===== src/rtl/seg7_time_display.sv =====
// rtl/seg7_time_display.sv - multiplexed 6-digit 7-segment time display (optional macro: CURSOR_BLINK_EN)
module seg7_time_display #(
    parameter int SCAN_DIV  = 50_000,
    parameter int BLINK_DIV = 12_500_000
) (
    input  logic       clk,
    input  logic       rst,
    input  logic       en,
    input  logic [3:0] H1,
    input  logic [3:0] H0,
    input  logic [3:0] M1,
    input  logic [3:0] M0,
    input  logic [3:0] S1,
    input  logic [3:0] S0,
    input  logic [2:0] cursor,
    input  logic       edit_mode,
    output logic [7:0] seg_n,
    output logic [5:0] an_n
);

    localparam int SW = (SCAN_DIV > 1) ? $clog2(SCAN_DIV) : 1;
    localparam logic [SW-1:0] SCAN_LAST = SW'(SCAN_DIV - 1);

    logic [SW-1:0] scan_cnt;
    logic [2:0]    idx;
    logic [3:0]    digit;
    logic [6:0]    seg_lo;
    logic          dp;
    logic          slot_blank;
    logic [5:0]    an_next;
    logic [7:0]    seg_next;
    logic          scan_wrap;

    assign scan_wrap = (scan_cnt == SCAN_LAST);

`ifdef CURSOR_BLINK_EN
    localparam int BW = (BLINK_DIV > 1) ? $clog2(BLINK_DIV) : 1;
    localparam logic [BW-1:0] BLINK_LAST = BW'(BLINK_DIV - 1);

    logic [BW-1:0] blink_cnt;
    logic          blink_ph;

    // Blink phase generator; advances only while the display is enabled
    always_ff @(posedge clk) begin
        if (rst) begin
            blink_cnt <= '0;
            blink_ph  <= 1'b0;
        end else if (en) begin
            if (blink_cnt == BLINK_LAST) begin
                blink_cnt <= '0;
                blink_ph  <= ~blink_ph;
            end else begin
                blink_cnt <= blink_cnt + 1'b1;
            end
        end
    end
`endif

    // Select the digit for the current slot, decode it and decide dots / blanking
    always_comb begin
        digit = S0;
        case (idx)
            3'd0:    digit = S0;
            3'd1:    digit = S1;
            3'd2:    digit = M0;
            3'd3:    digit = M1;
            3'd4:    digit = H0;
            3'd5:    digit = H1;
            default: digit = S0;
        endcase

        seg_lo = 7'b0111111;
        case (digit)
            4'd0:    seg_lo = 7'b1000000;
            4'd1:    seg_lo = 7'b1111001;
            4'd2:    seg_lo = 7'b0100100;
            4'd3:    seg_lo = 7'b0110000;
            4'd4:    seg_lo = 7'b0011001;
            4'd5:    seg_lo = 7'b0010010;
            4'd6:    seg_lo = 7'b0000010;
            4'd7:    seg_lo = 7'b1111000;
            4'd8:    seg_lo = 7'b0000000;
            4'd9:    seg_lo = 7'b0010000;
            default: seg_lo = 7'b0111111;
        endcase

        // separator dots between HH.MM.SS sit on H0 and M0
        dp = !((idx == 3'd2) || (idx == 3'd4));
        // last count of each slot is an all-off gap so the previous digit does not ghost
        slot_blank = scan_wrap;
`ifdef CURSOR_BLINK_EN
        if (edit_mode && blink_ph && (idx == cursor))
            slot_blank = 1'b1;
`else
        if (edit_mode && (idx == cursor))
            dp = 1'b0;
`endif

        if (slot_blank) begin
            an_next  = 6'b111111;
            seg_next = 8'hFF;
        end else begin
            an_next  = ~(6'b000001 << idx);
            seg_next = {dp, seg_lo};
        end
    end

    // Slot timer and digit index; both freeze while disabled
    always_ff @(posedge clk) begin
        if (rst) begin
            scan_cnt <= '0;
            idx      <= 3'd0;
        end else if (en) begin
            if (scan_wrap) begin
                scan_cnt <= '0;
                idx      <= (idx == 3'd5) ? 3'd0 : idx + 3'd1;
            end else begin
                scan_cnt <= scan_cnt + 1'b1;
            end
        end
    end

    // Registered display drive; disabled display is fully dark
    always_ff @(posedge clk) begin
        if (rst || !en) begin
            an_n  <= 6'b111111;
            seg_n <= 8'hFF;
        end else begin
            an_n  <= an_next;
            seg_n <= seg_next;
        end
    end

endmodule

===== config.mk =====
export PLATFORM = asap7
export DESIGN_NAME = seg7_time_display
export DESIGN_NICKNAME = d
export VERILOG_FILES = /design/src/rtl/seg7_time_display.sv
export SDC_FILE = /design/constraint.sdc
export NUM_CORES = 1
export LEC_CHECK = 0
export BUFFER_PORTS_ARGS = -buffer_cell BUFx4_ASAP7_75t_R
export CAP_MARGIN = 20
export CORE_MARGIN = 1.5
export CORE_UTILIZATION = 50
export CORNER = BC
export DETAILED_ROUTE_END_ITERATION = 12
export GPL_TIMING_DRIVEN = 1
export PLACE_DENSITY = 0.78
export SLEW_MARGIN = 5
export SYNTH_ARGS = -nofsm -noshare
export SYNTH_HDL_FRONTEND = slang
export SYNTH_SLANG_ARGS = --single-unit

===== constraint.sdc =====
# times in ps, capacitances in fF
create_clock -name clk -period 230 [get_ports clk]
set_clock_uncertainty 15 [all_clocks]
set_input_delay 11.5 -clock clk [delete_from_list [all_inputs] [get_ports clk]]
set_output_delay 11.5 -clock clk [all_outputs]
set_load 3 [all_outputs]

### Word-level counts from Yosys, hierarchy flattened

Memory sizes are Yosys's and may differ from the RTL's. A register that Yosys moved wholly into a read port is not among the register bits.
Cells that the tools add are included.

* add/sub/neg operators: 2
* equality and inequality tests: 7
* shifts and indexed selects: 1
* multiplexer cells: 4
* bitwise gates (word level): 1
* reduce and logical (&&, ||, !) cells: 7

Operator list (number)
* 4-bit one-hot mux with 5 select lines: 1
* 16-bit by 1-bit adder with 16-bit output (second input constant): 1
* 16-bit equality test (second input constant): 1
* 16-bit two-way mux: 1
* 3-bit by 2-bit equality test with 1-bit output (second input constant): 2
* 3-bit equality test (second input constant): 2
* 6-bit inverter: 1
* 1-bit by 3-bit left shift with 6-bit output (first input constant): 1
* 3-bit by 1-bit adder with 3-bit output (second input constant): 1
* 3-bit by 1-bit equality test with 1-bit output (second input constant): 1
* 3-bit equality test: 1
* 3-bit two-way mux: 1
* 1-bit logical NOT: 2
* 1-bit logical OR: 2
* 2-bit AND reduction: 1
* 2-bit OR reduction: 1
* 1-bit logical AND: 1
* 1-bit two-way mux: 1

* register bits after elaboration: 33
* memory bits (read-only): 112
* word-level logic and storage cells: 27
* memories kept: 1

Memories
* (name not given): words 16, bits a word 7, read ports 1, clocked after memory_dff 1, wr ports 0, RTL line 73 `case (digit)`

### Logic depth before layout (Yosys ltp)

Gate-level depths: netlist of the first run.

* depth in word-level cells: 4
* depth in mapped cells: 7
* depth with buffers taken out: 6

### Least setup slack after synthesis of the first run

OpenSTA, ideal clock, no wires.

* path type: register -> register
* from: register scan_cnt[2]
* to: register scan_cnt[15]
* data arrival time: 219.7 ps
* data required time: 200.1 ps
* slack: -19.6 ps
* cell stages (with the launch flop): 7
* path buffers: 0
* cells stage by stage: DFFHQNx1 -> OR3x1 -> OR4x2 -> OR4x1 -> OR5x1 -> XOR2x2 -> AND2x4

* word-level cells in the longest chain between the ends: 2
* elaborated cells between the ends (all ways): 3
* those cells by class: add/sub (1); eq/ne (1); mux (1)

RTL lines
* start, declared: RTL line 24 `logic [SW-1:0] scan_cnt;`
* start signal, assigned: RTL line 118 `scan_cnt <= scan_cnt + 1'b1;`
* 16-bit by 1-bit adder with 16-bit output or 16-bit equality test (tied branches): RTL line 118, 34
* 16-bit two-way mux (*): RTL line 114 `if (scan_wrap) begin`

Mark *: on every way between the ends. The rest lies on a longest branch, timed or not.
A chain may end at the register's enable or synchronous reset.

### Worst setup path after layout of the first run

* from: register scan_cnt[3]
* to: register scan_cnt[15]

The elaborated chain is that of the path after synthesis.

==> impl_metrics.toml, run 1 <==
[flow_run]
maxCapViolations = 0

[cts]
cts_buffers = 5
clock_latency_ps = 38
cts-root-buf = "BUFx2"
clockBufferDepth = 2
cts_tree = "done"
path_clk_slew_ps = 23
cts_htree_levels = 2
ctsResizeCount = 0
cts.sinks = 33

[hold_path]
min_path_cells = 4
hold_class = "input pin to flop"

[yosys]
synth-simple-area-share = 0.3211
synthDistinctLibCells = 29
synth_nets = 244
ys_ff_latch = 33
synth-compound-area-share = 0.1850
ys_seq_area_frac = 0.3622
netlist_area_um2 = 26.57
yosysWarnings = 2
synth_xor_area_frac = 0.06696
synth.avg_cell_area_um2 = 0.1247
yosys.area_share.adder = 0
synth_comb_area_leader = "simple AND/OR/NAND/NOR gates"
syn_inst = 213

[timing]
slew_headroom = 0.8008
fin_crit_ps = 222.0
setup_viol = 0
drv_slew = 0
hold_viol = 0
rsz0062_at_grt = "false"
whs_ps = 2.891
post-route-period-util = 0.9651
max_freq_ghz = 4.505
worst_slew_pin_slew_ps = 63.75

[grt]
grt_pass1_wl_um = 866
grt_max_degree = 13
grt-ovfl-total = 0
grt_pass1_vias = 1998
grt_usage = 0.06139

[finish]
fin_cells = 337
n_fill_cell = 287
antenna_cells = 0
final_util = 0.6917
syn_to_final_growth_pct = 32.27
drive_above_1_share = 0.4351
seq_area_um2 = 9.623
nets = 315
multi_input_area_um2 = 15.22

[worst_setup_path]
cp.arrival_ps = 239
crit_type = "flop to flop"
path_cells = "OR3x1, OR4x2, OR4x1, OR5x1, XOR2x2, AND2x4"
end_kind = "flop"
worst-r2r-cell-count = 6
max_stage_delay_ps = 44
cp_slowest_cell = "DFFHQNx1"
worst_ep_required_time_ps = 247
cp-start-kind = "flop"
worstPathMaxFanout = 3

[route]
wl_um = 524
wire_per_inst_um = 1.555
dr.pass1.iters = 4
first_iter_violations = 45
ant_nets = 0
vias_per_cell = 6.267
vias = 2112
detail_route.drc_violations = 0

[placement]
routabilityCongestion = 0.5115
dp.cells = 322
dp_hpwl_um = 430.5
numPortBuffers = 44

[floorplan]
ios = 45
dieArea_um2 = 105.8
dieWidth_um = 10.29
num_rows = 26
die_y_um = 10.29
coreArea_um2 = 50.80
initial_utilization = 0.5230

[run_status]
outcome = "finished clean"

[power]
p_leak_nw = 25.32
powerDensity_nw_per_um2 = 11660
vdd_drop_max_v = 0.003243
total_power_mw = 0.4098
## through the flow
stage / cell area [um2] / TNS [ps] / worst slack, ps
floorplan: 26.56 / -12.08 / -12.08
global placement: 34.00 / 0 / 6.956
detailed placement: 34.00 / 0 / 4.265
CTS: 35.14 / 0 / 8.182
global route: 35.14 / 0 / 2.168
finish: 35.14 / 0 / 8.026
## power by group
part / internal [mW] / switching, mW / total [mW]
clock: 0.0476 / 0.0754 / 0.123
combinational: 0.0393 / 0.0263 / 0.0656
sequential: 0.219 / 0.00200 / 0.221
total: 0.306 / 0.104 / 0.410
## cells by family after synthesis
family                    Yosys count
and+or+nand+nor                    92
AOI/OAI and AO/OA                  43
buffers and inverters              34
DFF                                33
xor gates and xnor gates           11
## synthesized netlist by cell type, drive strengths merged
cell type  instances  area [um2]
AO221              1      0.1458
OR2                7      0.6124
OA211              5      0.5832
NOR3               2      0.3208
AO31               1      0.2333
AO32               1      0.1166
OA22               2      0.2916
OR5                1      0.1166
OR4               13       1.341
INV               26       1.137
AND4               3      0.3062
DFFHQN            33       9.623
NAND2             16       1.400
AOI21              7      0.8165
BUF                8      0.5832
AND3              16       1.400
NOR2               2      0.1750
OR3               17       1.487
AND2              15       1.371
AO21              13       1.137
OAI22              2      0.2916
OA21               3      0.3062
XOR2               8       1.283
AOI22              2      0.2916
OAI21              6      0.6998
XNOR2              3      0.4957
## worst max-delay path: cells and delay by family (launching register included)
kind / cells / cell delay, ps
simple gates: 5 / 132
xor+xnor: 1 / 26
flops: 1 / 44
## cell type report
type / instances / share of cell area
well taps: 52 / 0.04315
clock buffers: 7 / 0.01577
flip-flops and latches: 33 / 0.2739
multi-input cells: 146 / 0.4332
repair buffers: 72 / 0.1996
clock inverters: 1 / 0.002075
inverters: 26 / 0.03237
## routing by layer
metal,share of wire,vias up,routed length (um),global-route usage
M6,0,0,0,0
M5,0.048,0,25,0.02808
M7,0,-,0,0
M3,0.49,122,258,0.1197
M2,0.38,1084,201,0.1290
M1,-,875,-,-
M4,0.074,31,39,0.02232
## what timing repair did
item                                    CTS  global route
endpoints found under the setup margin    0             0
setup buffers                             0             0
endpoints found under the hold margin     7             0
hold buffers                              7             0
## registers in the layout (all words and copies together), names as in the netlist
name	count
scan_cnt	16
seg_n	8
an_n	6
idx	3
## worst paths after layout
kind                                                 from  slack, ps                        end
worst max-delay path             scan_cnt[3]$_SDFFE_PP0P_          8  scan_cnt[15]$_SDFFE_PP0P_
worst min-delay path                                S0[3]          3        seg_n[0]$_SDFF_PP1_
worst max register to register   scan_cnt[3]$_SDFFE_PP0P_          8  scan_cnt[15]$_SDFFE_PP0P_
worst min register to register  scan_cnt[14]$_SDFFE_PP0P_         34  scan_cnt[14]$_SDFFE_PP0P_
## layout by cell type (no fill, tap or decap), drive strengths merged
cell type	netlist	layout
DFFHQN	33	33
AND4	3	3
AO31	1	1
AOI22	2	2
AND2	15	15
NAND2	16	16
OA22	2	2
BUF	8	79
AO21	13	13
OR5	1	1
OA21	3	3
OR2	7	7
AND3	16	16
AOI21	7	7
AO221	1	1
OA211	5	5
OAI21	6	6
AO32	1	1
NOR3	2	2
OAI22	2	2
XOR2	8	8
OR3	17	17
NOR2	2	2
XNOR2	3	3
INV	26	27
OR4	13	13
Power figures use the tool's default switching activity.
==> run 2: changes to the inputs <==
CORE_ASPECT_RATIO = 1.4   (was default)
==> impl_metrics.toml, run 2 (synthesis results as in run 1) <==
[run_status]
outcome = "finished clean"

[worst_setup_path]
worst-r2r-cell-count = 6
cp.arrival_ps = 243
end_kind = "flop"
r2r_slack_ps = 4
reg2reg_to = "scan_cnt[15]$_SDFFE_PP0P_"
worstPathMaxFanout = 5
r2r-start = "scan_cnt[3]$_SDFFE_PP0P_"
crit_type = "flop to flop"
worst_ep_required_time_ps = 246
cp-start-kind = "flop"

[finish]
antenna_cells = 0
fin_cells = 342
final_area_um2 = 35.06
mostFrequentLayoutCell = "BUFx4"
largest_registers = "scan_cnt x16, seg_n x8, an_n x6"
syn_to_final_growth_pct = 32.00
largest_register_ffs = 16
final_cell_mix = "BUFx4, DFFHQNx1, INVx1, OR3x1"
drive_above_1_share = 0.4250
nets = 310
top_register = "scan_cnt"

[timing]
whs_ps = 1.897
post-route-period-util = 0.9844
setup_viol = 0
rsz0062_at_grt = "true"
max_freq_ghz = 4.417
drv_slew = 0
fin_crit_ps = 226.4
slew_headroom = 0.8014
hold_viol = 0
worst_slew_pin_slew_ps = 63.57

[route]
dr.pass1.iters = 2
vias_per_cell = 5.977
detail_route.drc_violations = 0
wire_per_inst_um = 1.503
vias = 2044
first_iter_violations = 27
ant_nets = 0
wl_um = 514

[placement]
routabilityCongestion = 0.5250
numPortBuffers = 44
placed_area_um2 = 33.88
dp.cells = 328
dp_hpwl_um = 419

[power]
vdd_drop_max_v = 0.002987
p_leak_nw = 24.58
total_power_mw = 0.4293
powerDensity_nw_per_um2 = 12240

[floorplan]
initial_utilization = 0.5201
dieWidth_um = 9.160
dieArea_um2 = 106.5
die_y_um = 11.62
coreArea_um2 = 51.07
num_rows = 31
ios = 45

[cts]
clockBufferDepth = 2
path_clk_slew_ps = 26
cts-root-buf = "BUFx2"
cts.sinks = 33
cts_htree_levels = 2
cts_tree = "done"
cts_buffers = 5
clock_latency_ps = 39

[grt]
grt_pass1_vias = 1990
grt_pass1_wl_um = 861
grt_usage = 0.06156
grt-ovfl-total = 0
grt_max_degree = 16

[hold_path]
min_path_cells = 4
hp-start = "en"
hold_class = "input pin to flop"
hold_end = "scan_cnt[0]$_SDFFE_PP0P_"

[flow_run]
maxCapViolations = 0
## run 2: worst max path at each step
stage	startpoint	end
floorplan	scan_cnt[2]$_SDFFE_PP0P_	scan_cnt[15]$_SDFFE_PP0P_
global placement	scan_cnt[3]$_SDFFE_PP0P_	scan_cnt[15]$_SDFFE_PP0P_
detailed placement	scan_cnt[3]$_SDFFE_PP0P_	scan_cnt[15]$_SDFFE_PP0P_
CTS	scan_cnt[2]$_SDFFE_PP0P_	scan_cnt[15]$_SDFFE_PP0P_
global route	scan_cnt[2]$_SDFFE_PP0P_	scan_cnt[15]$_SDFFE_PP0P_
finish	scan_cnt[3]$_SDFFE_PP0P_	scan_cnt[15]$_SDFFE_PP0P_
## run 2: critical path, stage by stage, from the launching register on
cell,delay (ps)
DFFHQNx1,41
OR3x1,22
OR4x2,31
OR4x1,36
OR5x1,35
XOR2x2,26
AND2x4,13
## run 2: final cells by class
cell class	count	area, um2
Multi-Input combinational cell	146	15.22
Timing Repair Buffer	67	6.532
Tap cell	62	1.808
Fill cell	278	16.01
Sequential cell	33	9.623
Clock buffer	6	0.5978
Inverter	26	1.137
Clock inverter	2	0.1458
## run 2: where the power goes
part	switching (mW)	internal, mW
logic	0.0268	0.0399
clock network	0.0785	0.0633
registers	0.00150	0.219
## run 2: what timing repair did
action | 4_1_cts | 5_1_grt
hold buffers | 6 | 0
hold endpoints to repair | 7 | 0
setup buffers | 0 | 0
resized for setup | 0 | 0
setup endpoints to repair | 0 | 1
## run 2: metal layers
| layer | share of wire | track usage | up-vias | wire length (um) |
|---|---|---|---|---|
| M7 | 0 | 0 | - | 0 |
| M6 | 0 | 0 | 0 | 0 |
| M5 | 0.060 | 0.03090 | 0 | 31 |
| M4 | 0.064 | 0.01866 | 27 | 33 |
| M3 | 0.51 | 0.1303 | 99 | 261 |
| M2 | 0.36 | 0.1189 | 1054 | 187 |
| M1 | - | - | 864 | - |
## run 2: per-stage QoR
step                      setup TNS (ps)  setup WS, ps  utilization
after floorplan                   -12.08        -12.08            -
after global routing              -3.031        -3.031       0.6866
after CTS                              0         2.664       0.6866
final                                  0         3.591       0.6866
after global placement                 0         3.423       0.6634
after detailed placement               0         1.141       0.6634
==> run 3: changes to the inputs <==
CORE_UTILIZATION = 35   (was 50)
PLACE_DENSITY = default   (was 0.78)
==> impl_metrics.toml, run 3 (synthesis results as in run 1) <==
[run_status]
outcome = "finished clean"

[finish]
nets = 313
mostFrequentLayoutCell = "BUFx4"
seq_area_um2 = 9.623
largest_registers = "scan_cnt x16, seg_n x8, an_n x6"
multi_input_area_um2 = 15.22
final_cell_mix = "BUFx4, DFFHQNx1, INVx1, BUFx3, OR3x1"
drive_above_1_share = 0.4311
antenna_cells = 0
syn_to_final_growth_pct = 33.64
n_fill_cell = 412
top_register = "scan_cnt"
largest_register_ffs = 16
final_util = 0.4839

[worst_setup_path]
worstPathMaxFanout = 8
path_cells = "INVx1, OA211x2, OR3x1, AND2x2, OA211x2, AOI22x1"
cp_top_family = "compound AO/OA/AOI/OAI gates"
crit_top_cell = "OA211x2"
end_kind = "flop"
crit_type = "flop to flop"
cp_slowest_cell = "DFFHQNx1"
cp-start-kind = "flop"
cp.arrival_ps = 236
max_stage_delay_ps = 45
cp_num_buf_inv = 1
worst_ep_required_time_ps = 242

[floorplan]
die_y_um = 13.31
num_rows = 37
ios = 45
coreArea_um2 = 73.37
dieWidth_um = 10.36
dieArea_um2 = 137.9
initial_utilization = 0.3621

[route]
vias = 2022
wire_per_inst_um = 1.560
ant_nets = 0
wl_um = 557
wl_m4_um = 33
first_iter_violations = 42
detail_route.drc_violations = 0
m3_length_um = 283
m2Wirelength_um = 215
dr.pass1.iters = 3
vias_per_cell = 5.664

[power]
p_sw_mw = 0.1056
p_leak_nw = 24.75
seqPwrFrac = 0.536
vdd_drop_max_v = 0.002394
comb_power_share = 0.162
internal-power_mw = 0.3066
total_power_mw = 0.4122
swShare = 0.2561
powerDensity_nw_per_um2 = 11610
share_clk_of_total_power = 0.302

[grt]
grt_pass1_vias = 1996
grt_usage = 0.05120
grt_max_degree = 16
grt_pass1_wl_um = 927
grt-ovfl-total = 0

[cts]
clock_latency_ps = 38
cts.sinks = 33
cts_htree_levels = 2
cts-root-buf = "BUFx2"
cts_tree = "done"
path_clk_slew_ps = 25
clockBufferDepth = 2
ctsResizeCount = 0
cts_buffers = 5
cts_setup_buffers = 0

[timing]
fin_setup_tns_ps = 0
max_freq_ghz = 4.460
setup_viol = 0
hold_viol = 0
worst_slew_pin_slew_ps = 63.12
rsz0062_at_grt = "true"
slew_headroom = 0.8027
drv_slew = 0
whs_ps = 2.965
post-route-period-util = 0.9748
fin_crit_ps = 224.2

[placement]
routabilityCongestion = 0.5332
dp_hpwl_um = 446.9
numPortBuffers = 44

[hold_path]
hold_class = "input pin to flop"

[flow_run]
maxCapViolations = 0
[run 3: changes by cell type in the layout (fill, tap and decap cells not counted), sizes merged]
cell and change:
BUF +4, INV -1
[run 3: timing repair]
action,in CTS,in global routing
hold endpoints to repair,7,0
hold buffers,6,0
setup endpoints to repair,0,1
[run 3: layer usage]
| metal | up-vias | share of wire | GRT usage |
|---|---|---|---|
| M1 | 870 | - | - |
| M2 | 1034 | 0.39 | 0.1049 |
| M3 | 91 | 0.51 | 0.1076 |
| M4 | 27 | 0.059 | 0.01612 |
| M5 | 0 | 0.041 | 0.01925 |
| M6 | 0 | 0 | 0 |
| M7 | - | 0 | 0 |
[run 3: worst reg2reg max path, stage delays in order, from the launching register on]
cell	delay (ps)
DFFHQNx1	45
INVx1	23
OA211x2	37
OR3x1	25
AND2x2	26
OA211x2	32
AOI22x1	11
[run 3: metrics by stage]
step | instances | cell area (um2) | setup slack (ps)
after detailed placement | 343 | 34.44 | 1.434
after CTS | 357 | 35.50 | 3.979
after global routing | 357 | 35.50 | -0.09409
after floorplan | 213 | 26.56 | -12.08
after global placement | 343 | 34.44 | 3.146
final | 357 | 35.50 | 5.803
[run 3: area by class of cell]
| cell class | instances | share of cell area |
|---|---|---|
| Timing Repair Buffer | 70 | 0.1897 |
| Clock inverter | 1 | 0.002053 |
| Multi-Input combinational cell | 146 | 0.4287 |
| Tap cell | 74 | 0.06078 |
| Clock buffer | 7 | 0.01561 |
| Inverter | 26 | 0.03203 |
| Sequential cell | 33 | 0.2710 |
[run 3: worst paths after layout]
kind,depth (start not counted),to,slack (ps),from
max,6,seg_n[0]$_SDFF_PP1_,6,idx[2]$_SDFFE_PP0P_
min,4,seg_n[0]$_SDFF_PP1_,3,S0[3]
max reg2reg,6,seg_n[0]$_SDFF_PP1_,6,idx[2]$_SDFFE_PP0P_
min reg2reg,2,scan_cnt[14]$_SDFFE_PP0P_,31,scan_cnt[13]$_SDFFE_PP0P_
[run 3: power by group through the flow]
| stage | clock, mW | combinational, mW | sequential [mW] |
|---|---|---|---|
| after detailed placement | 0 | 0.0648 | 0.230 |
| after global placement | 0 | 0.0649 | 0.230 |
| after global routing | 0.132 | 0.0699 | 0.221 |
| final | 0.125 | 0.0669 | 0.221 |
| after floorplan | 0 | 0.0334 | 0.231 |
| after CTS | 0.127 | 0.0673 | 0.221 |
